===== config.mk =====
export PLATFORM = ihp-sg13g2
export DESIGN_NAME = mips_cpu_alu_muldiv_iter
export DESIGN_NICKNAME = d
export VERILOG_FILES = /design/src/rtl/mips_cpu_alu_muldiv_pkg.sv /design/src/rtl/mips_cpu_alu_div_step.sv /design/src/rtl/mips_cpu_alu_muldiv_iter.sv
export SDC_FILE = /design/constraint.sdc
export NUM_CORES = 1
export LEC_CHECK = 0
export BUFFER_PORTS_ARGS = -buffer_cell sg13g2_buf_2
export CAP_MARGIN = 20
export CORE_ASPECT_RATIO = 1.25
export CORE_MARGIN = 17
export CORE_UTILIZATION = 55
export DETAILED_ROUTE_END_ITERATION = 10
export HOLD_SLACK_MARGIN = 0.15
export PLACE_DENSITY = 0.76
export SYNTH_ARGS = -nofsm -noshare
export SYNTH_HDL_FRONTEND = slang
export SYNTH_SLANG_ARGS = --single-unit
export TNS_END_PERCENT = 50

===== constraint.sdc =====
create_clock -name clk -period 6.3 [get_ports clk]
set_input_delay 0.315 -clock clk [delete_from_list [all_inputs] [get_ports clk]]
set_output_delay 0.315 -clock clk [all_outputs]
set_load 0.02 [all_outputs]

===== src/rtl/mips_cpu_alu_muldiv_pkg.sv =====
// rtl/mips_cpu_alu_muldiv_pkg.sv - shared types for the iterative HI/LO multiply/divide unit
package mips_cpu_alu_muldiv_pkg;

   localparam int OP_W = 3;

   typedef enum logic [OP_W-1:0] {
      OP_NOP   = 3'b000,
      OP_MULT  = 3'b001,
      OP_MULTU = 3'b010,
      OP_DIV   = 3'b011,
      OP_DIVU  = 3'b100,
      OP_MTHI  = 3'b101,
      OP_MTLO  = 3'b110,
      OP_RSVD  = 3'b111
   } muldiv_op_t;

   typedef enum logic [1:0] {
      IDLE = 2'd0,
      BUSY = 2'd1,
      FIX  = 2'd2
   } muldiv_state_t;

endpackage


===== src/rtl/mips_cpu_alu_div_step.sv =====
// rtl/mips_cpu_alu_div_step.sv - one restoring-divide iteration (combinational)
module mips_cpu_alu_div_step #(
   parameter int WIDTH = 32
) (
   input  logic [WIDTH-1:0] rem_in,
   input  logic             dividend_bit,
   input  logic [WIDTH-1:0] divisor,
   output logic [WIDTH-1:0] rem_out,
   output logic             q_bit
);

   logic [WIDTH:0] shifted;
   logic [WIDTH:0] diff;

   // rem_in < divisor, so shifted < 2*divisor and bit WIDTH of diff is a clean borrow flag
   always_comb begin
      shifted = {rem_in, dividend_bit};
      diff    = shifted - {1'b0, divisor};
      q_bit   = ~diff[WIDTH];
      rem_out = q_bit ? diff[WIDTH-1:0] : shifted[WIDTH-1:0];
   end

endmodule


===== src/rtl/mips_cpu_alu_muldiv_iter.sv =====
// rtl/mips_cpu_alu_muldiv_iter.sv - iterative signed/unsigned HI/LO multiply/divide unit
// Define MIPS_CPU_MULT_FAST_EN for a single-cycle combinational MULT/MULTU path.
module mips_cpu_alu_muldiv_iter
   import mips_cpu_alu_muldiv_pkg::*;
#(
   parameter int WIDTH = 32,
   parameter int CNT_W = $clog2(WIDTH+1)
) (
   input  logic             clk,
   input  logic             reset,
   input  logic             start,
   input  logic [OP_W-1:0]  op,
   input  logic [WIDTH-1:0] a,
   input  logic [WIDTH-1:0] b,
   input  logic             abort,
   output logic             busy,
   output logic             done,
   output logic             div_zero,
   output logic [WIDTH-1:0] hi,
   output logic [WIDTH-1:0] lo
);

   muldiv_state_t      state_q, state_d;
   logic [CNT_W-1:0]   cnt_q, cnt_d;
   logic [2*WIDTH-1:0] acc_q, acc_d;
   logic [WIDTH-1:0]   opb_q, opb_d;
   logic               neg_q, neg_d;
   logic               rneg_q, rneg_d;
   logic               is_div_q, is_div_d;
   logic               dz_q, dz_d;
   logic               done_q, done_d;
   logic               div_zero_q, div_zero_d;
   logic [WIDTH-1:0]   hi_q, hi_d;
   logic [WIDTH-1:0]   lo_q, lo_d;

   muldiv_op_t         op_e;
   logic               sgn_op;
   logic [WIDTH-1:0]   mag_a, mag_b;
   logic [WIDTH:0]     mul_sum;
   logic [2*WIDTH-1:0] mul_next, div_next;
   logic [WIDTH-1:0]   step_rem;
   logic               step_q;
   logic [WIDTH-1:0]   fix_hi, fix_lo;

   assign op_e   = muldiv_op_t'(op);
   assign sgn_op = (op_e == OP_MULT) || (op_e == OP_DIV);
   assign mag_a  = (sgn_op && a[WIDTH-1]) ? -a : a;
   assign mag_b  = (sgn_op && b[WIDTH-1]) ? -b : b;

   // Multiply: acc = {partial product, remaining multiplier bits}, shifted right each step
   assign mul_sum  = {1'b0, acc_q[2*WIDTH-1:WIDTH]} + {1'b0, (acc_q[0] ? opb_q : {WIDTH{1'b0}})};
   assign mul_next = {mul_sum, acc_q[WIDTH-1:1]};

   // Divide: acc = {partial remainder, dividend bits shifting out / quotient bits shifting in}
   mips_cpu_alu_div_step #(.WIDTH(WIDTH)) u_div_step (
      .rem_in       (acc_q[2*WIDTH-1:WIDTH]),
      .dividend_bit (acc_q[WIDTH-1]),
      .divisor      (opb_q),
      .rem_out      (step_rem),
      .q_bit        (step_q)
   );
   assign div_next = {step_rem, acc_q[WIDTH-2:0], step_q};

   always_comb begin
      fix_hi = acc_q[2*WIDTH-1:WIDTH];
      fix_lo = acc_q[WIDTH-1:0];
      if (!dz_q) begin
         if (is_div_q) begin
            if (neg_q)  fix_lo = -acc_q[WIDTH-1:0];
            if (rneg_q) fix_hi = -acc_q[2*WIDTH-1:WIDTH];
         end else if (neg_q) begin
            {fix_hi, fix_lo} = -acc_q;
         end
      end
   end

   always_comb begin
      state_d    = state_q;
      cnt_d      = cnt_q;
      acc_d      = acc_q;
      opb_d      = opb_q;
      neg_d      = neg_q;
      rneg_d     = rneg_q;
      is_div_d   = is_div_q;
      dz_d       = dz_q;
      done_d     = 1'b0;
      div_zero_d = div_zero_q;
      hi_d       = hi_q;
      lo_d       = lo_q;
      case (state_q)
         IDLE: begin
            if (start && !abort) begin
               case (op_e)
                  OP_MULT, OP_MULTU: begin
                     neg_d      = sgn_op & (a[WIDTH-1] ^ b[WIDTH-1]);
                     rneg_d     = 1'b0;
                     is_div_d   = 1'b0;
                     dz_d       = 1'b0;
                     div_zero_d = 1'b0;
                     cnt_d      = '0;
                     opb_d      = mag_a;
`ifdef MIPS_CPU_MULT_FAST_EN
                     acc_d      = {{WIDTH{1'b0}}, mag_a} * {{WIDTH{1'b0}}, mag_b};
                     state_d    = FIX;
`else
                     acc_d      = {{WIDTH{1'b0}}, mag_b};
                     state_d    = BUSY;
`endif
                  end
                  OP_DIV, OP_DIVU: begin
                     neg_d      = sgn_op & (a[WIDTH-1] ^ b[WIDTH-1]);
                     rneg_d     = sgn_op & a[WIDTH-1];
                     is_div_d   = 1'b1;
                     cnt_d      = '0;
                     opb_d      = mag_b;
                     dz_d       = (b == '0);
                     div_zero_d = (b == '0);
                     if (b == '0) begin
                        // FIX passes acc through untouched when dz_q is set
                        acc_d   = {a, {WIDTH{1'b1}}};
                        state_d = FIX;
                     end else begin
                        acc_d   = {{WIDTH{1'b0}}, mag_a};
                        state_d = BUSY;
                     end
                  end
                  OP_MTHI: begin
                     hi_d       = a;
                     div_zero_d = 1'b0;
                  end
                  OP_MTLO: begin
                     lo_d       = a;
                     div_zero_d = 1'b0;
                  end
                  default: ;
               endcase
            end
         end
         BUSY: begin
            if (abort) begin
               state_d = IDLE;
            end else begin
               acc_d = is_div_q ? div_next : mul_next;
               cnt_d = cnt_q + CNT_W'(1);
               if (cnt_q == CNT_W'(WIDTH-1)) state_d = FIX;
            end
         end
         FIX: begin
            state_d = IDLE;
            if (!abort) begin
               hi_d   = fix_hi;
               lo_d   = fix_lo;
               done_d = 1'b1;
            end
         end
         default: state_d = IDLE;
      endcase
   end

   always_ff @(posedge clk) begin
      if (reset) begin
         state_q    <= IDLE;
         cnt_q      <= '0;
         acc_q      <= '0;
         opb_q      <= '0;
         neg_q      <= 1'b0;
         rneg_q     <= 1'b0;
         is_div_q   <= 1'b0;
         dz_q       <= 1'b0;
         done_q     <= 1'b0;
         div_zero_q <= 1'b0;
         hi_q       <= '0;
         lo_q       <= '0;
      end else begin
         state_q    <= state_d;
         cnt_q      <= cnt_d;
         acc_q      <= acc_d;
         opb_q      <= opb_d;
         neg_q      <= neg_d;
         rneg_q     <= rneg_d;
         is_div_q   <= is_div_d;
         dz_q       <= dz_d;
         done_q     <= done_d;
         div_zero_q <= div_zero_d;
         hi_q       <= hi_d;
         lo_q       <= lo_d;
      end
   end

   assign busy     = (state_q != IDLE);
   assign done     = done_q;
   assign div_zero = div_zero_q;
   assign hi       = hi_q;
   assign lo       = lo_q;

endmodule

==> reports/results.txt, run 1 <==
Status: finished, violations left
Violations in the final reports: fanout limit
Part of the cycle the worst path needs: 57.7%
Slew Viols, Final: 0
Synth cell count leaders: nor2_1, buf_1, a21oi_1
First-pass DRT Iterations: 5
Clock latency on the worst-skew pair: 390 ps
Post-Syn Instances: 2648
Initial DRC Count: 1937
Worst Path Arrival: 3850 ps
Area delta synth->final: 9.86%
Design Power: 3.38 mW
Largest cells by area after synthesis: dfrbpq_1, a21oi_1, xnor2_1
Placer congestion estimate: 0.561
Core area: 0.0568 sq mm
Grt Metal2 use: 38.0%
Row Count: 70
Top-area cell type share of the netlist area: 26.8%
Setup violations, final: 0
IO Pins: 138
Cts repair resizes: 0
RSZ-0062 raised after global routing: false
FF+latch count, synth: 174
Die width: 249 microns
Pwr dens: 96.8 mW/mm^2
Antenna Violating Nets Remaining: 0
Gr usage total: 15.2%
Crit. End Element: flip-flop
Dpl cells: 2855
Initial antenna violation count: 0
Worst relative slew slack: 72.5%
Crit path time final: 3640 ps
DR vias/cell: 6.79
Avg Cell Area, Syn: 12.0 sq um
Remaining Overflow, GRT: 0
Non-filler cells in the finished layout: 2920
Post-synthesis sequential area ratio: 26.8%
Yosys warnings: 1
Count of different cell masters after synthesis: 37
CTS tree: built
Htree depth: 5
Crit Path Max Fanout: 8
Hold Path Class: in2reg
Synth Flop Type: dfrbpq_1
Critical path class: reg2reg
Max cap viols: 0
Required @ worst endpoint: 6520 ps
Wire length of the first global-routing pass: 133000 microns
DRC viols: 0
Final core utilization: 61.6%
Clk sink count: 174
Metal4 Use GR: 2.22%
Final Skew: 13.5 ps
Port buffer count: 137
Mapped cell area: 0.0318 sq mm
Tapcells: 0
Final-stage net count: 2979
Routed Wire Length: 88000 microns
Hold Vio Cnt, Final: 0
Pin count of the biggest net entering global routing: 17
Gr busiest metal: Metal2
Worst Tran Pin Value: 690 ps
Ant. Diodes: 0
Setup TNS: 0 ps
Startpoint types: flip-flop
Hold slack: 224 ps
Dominant cell type by area after synthesis: dfrbpq_1
Routing usage on Metal3: 22.1%
Count leader, synth: nor2_1
Num CTS Buffers: 49
Routed len/inst: 30.1 microns
Vias in the first global route: 18600
Chip height: 303 microns
Post-CTS setup buffer count: 0
Vias: 19800
Peak VDD IR: 2.76 mV
Share of post-route cells with drive strength above 1: 6.68%
Root buf cell: buf_8
Starting Density: 56.0%
Static leakage: 1500 nW
DIE AREA: 0.0755 sq mm
Max-fanout violation count: 1
CTS max path bufs: 3
Clock transition at path regs: 30 ps
Post-DP HPWL: 72600 microns
FMAX: 275 MHz
[layout make-up]
type / count / area (sq um)
Inverter: 99 / 539
Timing Repair Buffer: 388 / 3080
Fill cell: 3205 / 21800
Clock inverter: 14 / 76.2
Tie cell: 174 / 1260
Sequential cell: 174 / 8520
Clock buffer: 49 / 1500
Multi-Input combinational cell: 2022 / 20000
[sequential cells by signal, summed over array words and instances, names as in the netlist]
name      count
acc_q        64
hi           32
lo           32
opb_q        32
cnt_q         6
state_q       2
div_zero      1
done          1
dz_q          1
is_div_q      1
neg_q         1
rneg_q        1
[per-stage QoR]
step	worst slack, ps	area (sq um)
detailed placement	2580	33300
floorplan	3710	33100
global route	2410	34900
CTS	2750	34900
global placement	2800	33300
finish	2660	34900
[metal layers]
metal   wire, microns  up-vias
Metal4           9960       23
Metal2          41500     9153
Metal1              -     9444
Metal5            273        -
Metal3          36300     1201
[critical path, cell delays in order, from the launching register on]
cell and delay, ps:
dfrbpq_1 260, nor2b_1 230, a21o_1 200, a22oi_1 90, a221oi_1 560, nor4_1 200, nor3_1 310, or3_1 270
a21o_1 160, nor4_1 50, or4_1 270, buf_1 200, buf_1 220, nand2b_1 130, xnor2_1 80, nand2_1 70
a221oi_1 170
[where the power goes]
group / switching [mW] / internal [mW] / total (mW)
Clock: 0.394 / 0.761 / 1.16
Sequential: 0.0347 / 1.54 / 1.58
Combinational: 0.413 / 0.233 / 0.647
Total: 0.842 / 2.54 / 3.38
[timing repair]
| item | CTS | global route |
|---|---|---|
| endpoints found under the hold margin | 2 | 0 |
| hold buffers | 2 | 0 |
| endpoints found under the setup margin | 0 | 0 |
[cell families after synthesis]
family | share of synthesized area (%)
AND/OR/NAND/NOR | 28.2
AO/OA/AOI/OAI | 22.4
buffers and inverters | 10.4
XOR/XNOR | 10.2
flip-flops | 26.8
multiplexers | 1.94
other | 0.0228
[layout by cell type, fill, tap and decap left out, types with 87 or more instances in the layout]
cell type / n
dfrbpq_1: 174
nor3_1: 99
inv_1: 113
xnor2_1: 171
a21oi_1: 288
tiehi: 174
a221oi_1: 91
buf_1: 249
buf_2: 137
o21ai_1: 237
nor2_1: 313
nand3_1: 87
nand2_1: 268
[final timing paths]
path                   from        end  slack, ps  cells past startpoint
setup reg to reg  acc_q[31]  acc_q[32]       2660                     16
hold / removal         a[4]  acc_q[36]        220                      3
hold reg to reg      hi[16]     hi[16]        300                      2
setup / recovery  acc_q[31]  acc_q[32]       2660                     16
No activity file was read; power rests on OpenSTA's default activity.
==> run 2, diff against run 1 <==
Clock period 6.3 ns to 3.8 ns, I/O delays scaled along.
==> run 2 against run 1 <==
Against the previous run: the run still ends with fanout limit unresolved; critical path type unchanged; worst hold slack worse by 46 ps; largest cell class unchanged; non-clock buffer count up 25; fmax up 9.2%; utilization up 0.66 points; largest power group unchanged; sequential share of layout area down 0.26 points; power up 67%; combinational power up 68%.
==> reports/results.txt, run 2 (synthesis gave the netlist of run 1 again) <==
Status: finished, violations left
Violations in the final reports: fanout limit
Cts repair resizes: 0
Routed Wire Length: 90200 microns
Startpoint types: flip-flop
Largest register FFs: 64
Crit Path Max Fanout: 8
RSZ-0062 raised after global routing: false
CTS max path bufs: 3
Num CTS Buffers: 49
Part of the cycle the worst path needs: 87.6%
Final Skew: 10.2 ps
Gr usage total: 15.4%
Vias: 20300
Starting Density: 56.0%
R2R setup slack: 470 ps
Final instance area: 0.0353 sq mm
Tapcells: 0
FMAX: 300 MHz
Initial antenna violation count: 0
Max cap viols: 0
Worst Path Arrival: 3570 ps
Die width: 249 microns
Hold Vio Cnt, Final: 0
Most common cell after layout, fill and taps aside: nor2_1
Reg with most FFs: acc_q
Clk sink count: 174
Metal3 wire len: 36500 microns
Routed len/inst: 30.6 microns
Dpl cells: 2859
Placer congestion estimate: 0.559
Peak VDD IR: 4.68 mV
Clock latency on the worst-skew pair: 390 ps
Chip height: 303 microns
Most frequent cells in the layout: nor2_1, a21oi_1, nand2_1
Ant. Diodes: 0
Post-CTS setup buffer count: 0
Crit path time final: 3330 ps
Worst relative slew slack: 80.5%
Top Metal Used: Metal5
Slew Viols, Final: 0
DRC viols: 0
Antenna Violating Nets Remaining: 0
DIE AREA: 0.0755 sq mm
Share of post-route cells with drive strength above 1: 6.69%
IO Pins: 138
Min setup slack post-route: 470 ps
Post-DP HPWL: 74200 microns
Pin count of the biggest net entering global routing: 17
Wire length of the first global-routing pass: 135000 microns
Fillers: 3169
Worst Tran Pin Value: 488 ps
Clock transition at path regs: 30 ps
Port buffer count: 137
Area delta synth->final: 11.0%
First-pass DRT Iterations: 6
Row Count: 70
Setup violations, final: 0
Pre-CTS setup slack: 542 ps
Routed Metal4 length: 10800 microns
Core area: 0.0568 sq mm
Metal2 WL: 42400 microns
Remaining Overflow, GRT: 0
Final-stage net count: 3004
Required @ worst endpoint: 4040 ps
Initial DRC Count: 2096
Static leakage: 1490 nW
CTS tree: built
Crit. End Element: flip-flop
Htree depth: 5
Setup TNS: 0 ps
Critical path class: reg2reg
Pwr dens: 159 mW/mm^2
Non-filler cells in the finished layout: 2945
Max-fanout violation count: 1
Vias in the first global route: 18800
Hold Path Class: in2reg
Cell Area, Placed: 0.0334 sq mm
DR vias/cell: 6.90
Root buf cell: buf_8
-- run 2: per-layer routing --
layer,up-vias,track usage (%)
Metal5,-,0.138
Metal4,56,2.40
Metal3,1371,22.3
Metal2,9397,38.5
Metal1,9503,-
-- run 2: power by group --
group / switching [mW] / internal (mW)
registers: 0.0600 / 2.56
logic: 0.688 / 0.399
clock network: 0.663 / 1.26
-- run 2: worst paths after layout --
kind / from / end / cells after the start
setup / recovery: acc_q[32] / acc_q[32] / 17
hold / removal: a[6] / lo[6] / 5
setup reg to reg: acc_q[32] / acc_q[32] / 17
hold reg to reg: opb_q[9] / opb_q[9] / 2
-- run 2: area by class of cell --
cell class,instances,area [sq um],area share [%]
sequential,174,8520,24.1
inverter,99,539,1.53
tie,174,1260,3.58
clock inverter,14,76.2,0.216
timing repair buffer,413,3460,9.79
clock buffer,49,1500,4.26
multi-input combinational,2022,20000,56.5
-- run 2: timing repair --
action | in CTS | in global routing
hold endpoints to repair | 24 | 2
hold buffers | 21 | 2
setup endpoints to repair | 0 | 0
-- run 2: stage by stage --
step	power, mW	hold slack (ps)	utilization, %
5_1_grt	5.81	152	62.2
2_1_floorplan	3.42	257	-
3_3_place_gp	3.66	282	58.8
6_report	5.63	179	62.2
3_5_place_dp	3.67	281	58.8
4_1_cts	5.59	150	62.2
-- run 2: worst max-delay path, cell delays in order, from the launching register on --
cell and delay (ps):
dfrbpq_1 230, buf_1 170, nor2b_1 100, a221oi_1 180, and4_1 220, a221oi_1 100
buf_1 160, nor4_1 320, nor3_1 190, or3_1 260, a21o_1 150, nor4_1 140
or4_1 250, buf_1 270, nand2b_1 140, xnor2_1 90, nand2_1 70, a221oi_1 130
==> run 3, diff against run 2 <==
Settings changed: RECOVER_POWER set to 25.
==> run 3 against run 2 <==
Against the previous run: the run still ends with fanout limit unresolved; critical path depth did not move; worst hold slack got worse by 4.3 ps; register-to-register slack got worse by 40 ps; largest power group unchanged; highest routed layer unchanged.
==> reports/results.txt, run 3 (synthesis gave the netlist of run 1 again) <==
Net Sw Frac: 25.1%
Largest register FFs: 64
Hold Path Origin: a[3]
Fillers: 3198
Pint: 4.22 mW
Final-stage net count: 3004
Register-to-Register Path Depth: 17
Routing usage on Metal3: 22.3%
Ant. Diodes: 0
Crit Path Max Fanout: 8
Worst Tran Pin Value: 517 ps
IO Pins: 138
First-pass DRT Iterations: 7
Share of post-route cells with drive strength above 1: 4.65%
Gr usage total: 15.4%
WP buf/inv: 3
Clk sink count: 174
Setup TNS: 0 ps
Initial DRC Count: 2037
RSZ-0062 raised after global routing: false
Reg power frac: 46.5%
Num CTS Buffers: 49
Critical path class: reg2reg
Peak VDD IR: 4.72 mV
Post-DP HPWL: 74200 microns
Routed Metal4 length: 11000 microns
Tapcells: 0
Hold Path Class: in2reg
R2R setup slack: 430 ps
Slew Viols, Final: 0
Worst-path cell chain: buf_1 > nor2b_1 > a221oi_1 > and4_1 > a221oi_1 > buf_1 > nor4_1 > nor3_1 > or3_1 > a21o_1 > nor4_1 > or4_1 > buf_1 > nand2b_1 > xnor2_1 > nand2_1 > a221oi_1
Row Count: 70
Pwr dens: 160 mW/mm^2
Die width: 249 microns
Starting Density: 56.0%
Initial antenna violation count: 0
Max-fanout violation count: 1
Remaining Overflow, GRT: 0
Sequential cell area: 0.00852 sq mm
CTS tree: built
CTS max path bufs: 3
Sw power: 1.41 mW
Clock latency on the worst-skew pair: 390 ps
Combinational Power Share: 19.2%
Htree depth: 5
Final instance area: 0.0352 sq mm
Antenna Violating Nets Remaining: 0
Reg2reg end: acc_q[32]
Setup violations, final: 0
Final Skew: 12.2 ps
Worst relative slew slack: 79.4%
Violations in the final reports: fanout limit
Status: finished, violations left
Hold Vio Cnt, Final: 0
Required @ worst endpoint: 4040 ps
Pin count of the biggest net entering global routing: 17
FMAX: 296 MHz
Startpoint types: flip-flop
DR vias/cell: 6.87
Part of the cycle the worst path needs: 88.8%
Static leakage: 1490 nW
Core area: 0.0568 sq mm
Critical path's top delay family: simple AND/OR/NAND/NOR gates
Most common cell after layout, fill and taps aside: nor2_1
Gr busiest metal: Metal2
WHS Path Cells: 4
Reg with most FFs: acc_q
Port buffer count: 137
DIE AREA: 0.0755 sq mm
Worst Path Arrival: 3610 ps
Clock power share: 34.3%
Cell Area, Placed: 0.0334 sq mm
Wire length of the first global-routing pass: 135000 microns
Area delta synth->final: 10.7%
Multi-input logic area: 0.0200 sq mm
Routed Wire Length: 90400 microns
Slowest-stage cell, CP: nor4_1
Grt Metal2 use: 38.5%
Worst flop-to-flop path startpoint: acc_q[32]
Routed len/inst: 30.7 microns
Metal2 WL: 42200 microns
Chip height: 303 microns
Slowest stage delay, CP: 320 ps
Vias in the first global route: 18800
Metal4 Use GR: 2.40%
Most frequent cells in the layout: nor2_1, buf_1, a21oi_1
WHS Endpoint: acc_q[35]
DRC viols: 0
Crit path time final: 3370 ps
Crit. End Element: flip-flop
Crit path launch: acc_q[32]
Placer congestion estimate: 0.559
Vias: 20200
Metal3 wire len: 36700 microns
Root buf cell: buf_8
Clock transition at path regs: 30 ps
Max cap viols: 0
run 3: cell types whose count changed in the layout (fill, tap and decap cells not counted):
cell   before  now
buf_2     139   79
buf_1     251  311
run 3: routing by layer:
layer   vias to the layer above  part of all wire, %
Metal5                        -                 0.63
Metal4                       58                   12
Metal3                     1376                   41
Metal2                     9310                   47
Metal1                     9498                    -
run 3: worst register-to-register path: cells and delay by family (launching register included):
kind                   cells  stage delay, ps
AND/OR/NAND/NOR            9            1750
flip-flops                 1             230
XOR/XNOR                   1              90
buffers and inverters      3             590
AO/OA/AOI/OAI              4             560
run 3: power by group through the flow:
stage          Sequential, mW  Combinational, mW  Clock [mW]
3_5_place_dp             2.64               1.03           0
5_1_grt                  2.62               1.18        2.01
3_3_place_gp             2.64               1.02           0
2_1_floorplan            2.59              0.821           0
4_1_cts                  2.62               1.05        1.92
6_report                 2.62               1.08        1.93
run 3: timing repair:
item	CTS	global route
endpoints found under the hold margin	24	2
resized for setup	0	0
setup buffers	0	0
endpoints found under the setup margin	0	0
hold buffers	21	2
run 3: how the worst max path moves through the flow:
stage / to / slack, ps / cells after the start
2_1_floorplan: hi[28] / 1210 / 20
3_3_place_gp: acc_q[61] / 680 / 16
3_5_place_dp: acc_q[32] / 540 / 17
4_1_cts: acc_q[32] / 510 / 17
5_1_grt: acc_q[32] / 220 / 17
6_report: acc_q[32] / 430 / 17
run 3: layout make-up:
type	count	area share, %
clock buffer	49	4.27
clock inverter	14	0.216
inverter	99	1.53
tie	174	3.59
sequential	174	24.2
multi-input combinational	2022	56.7
timing repair buffer	413	9.51
run 3: metrics by stage:
step	total power, mW	hold slack (ps)	utilization (%)	instances	setup slack (ps)
after floorplan	3.42	257	-	2821	1210
after global placement	3.66	282	58.8	2859	680
after detailed placement	3.67	281	58.8	2859	542
after CTS	5.59	150	62.2	2943	514
after global routing	5.81	152	62.0	2945	222
final	5.63	174	62.0	2945	427
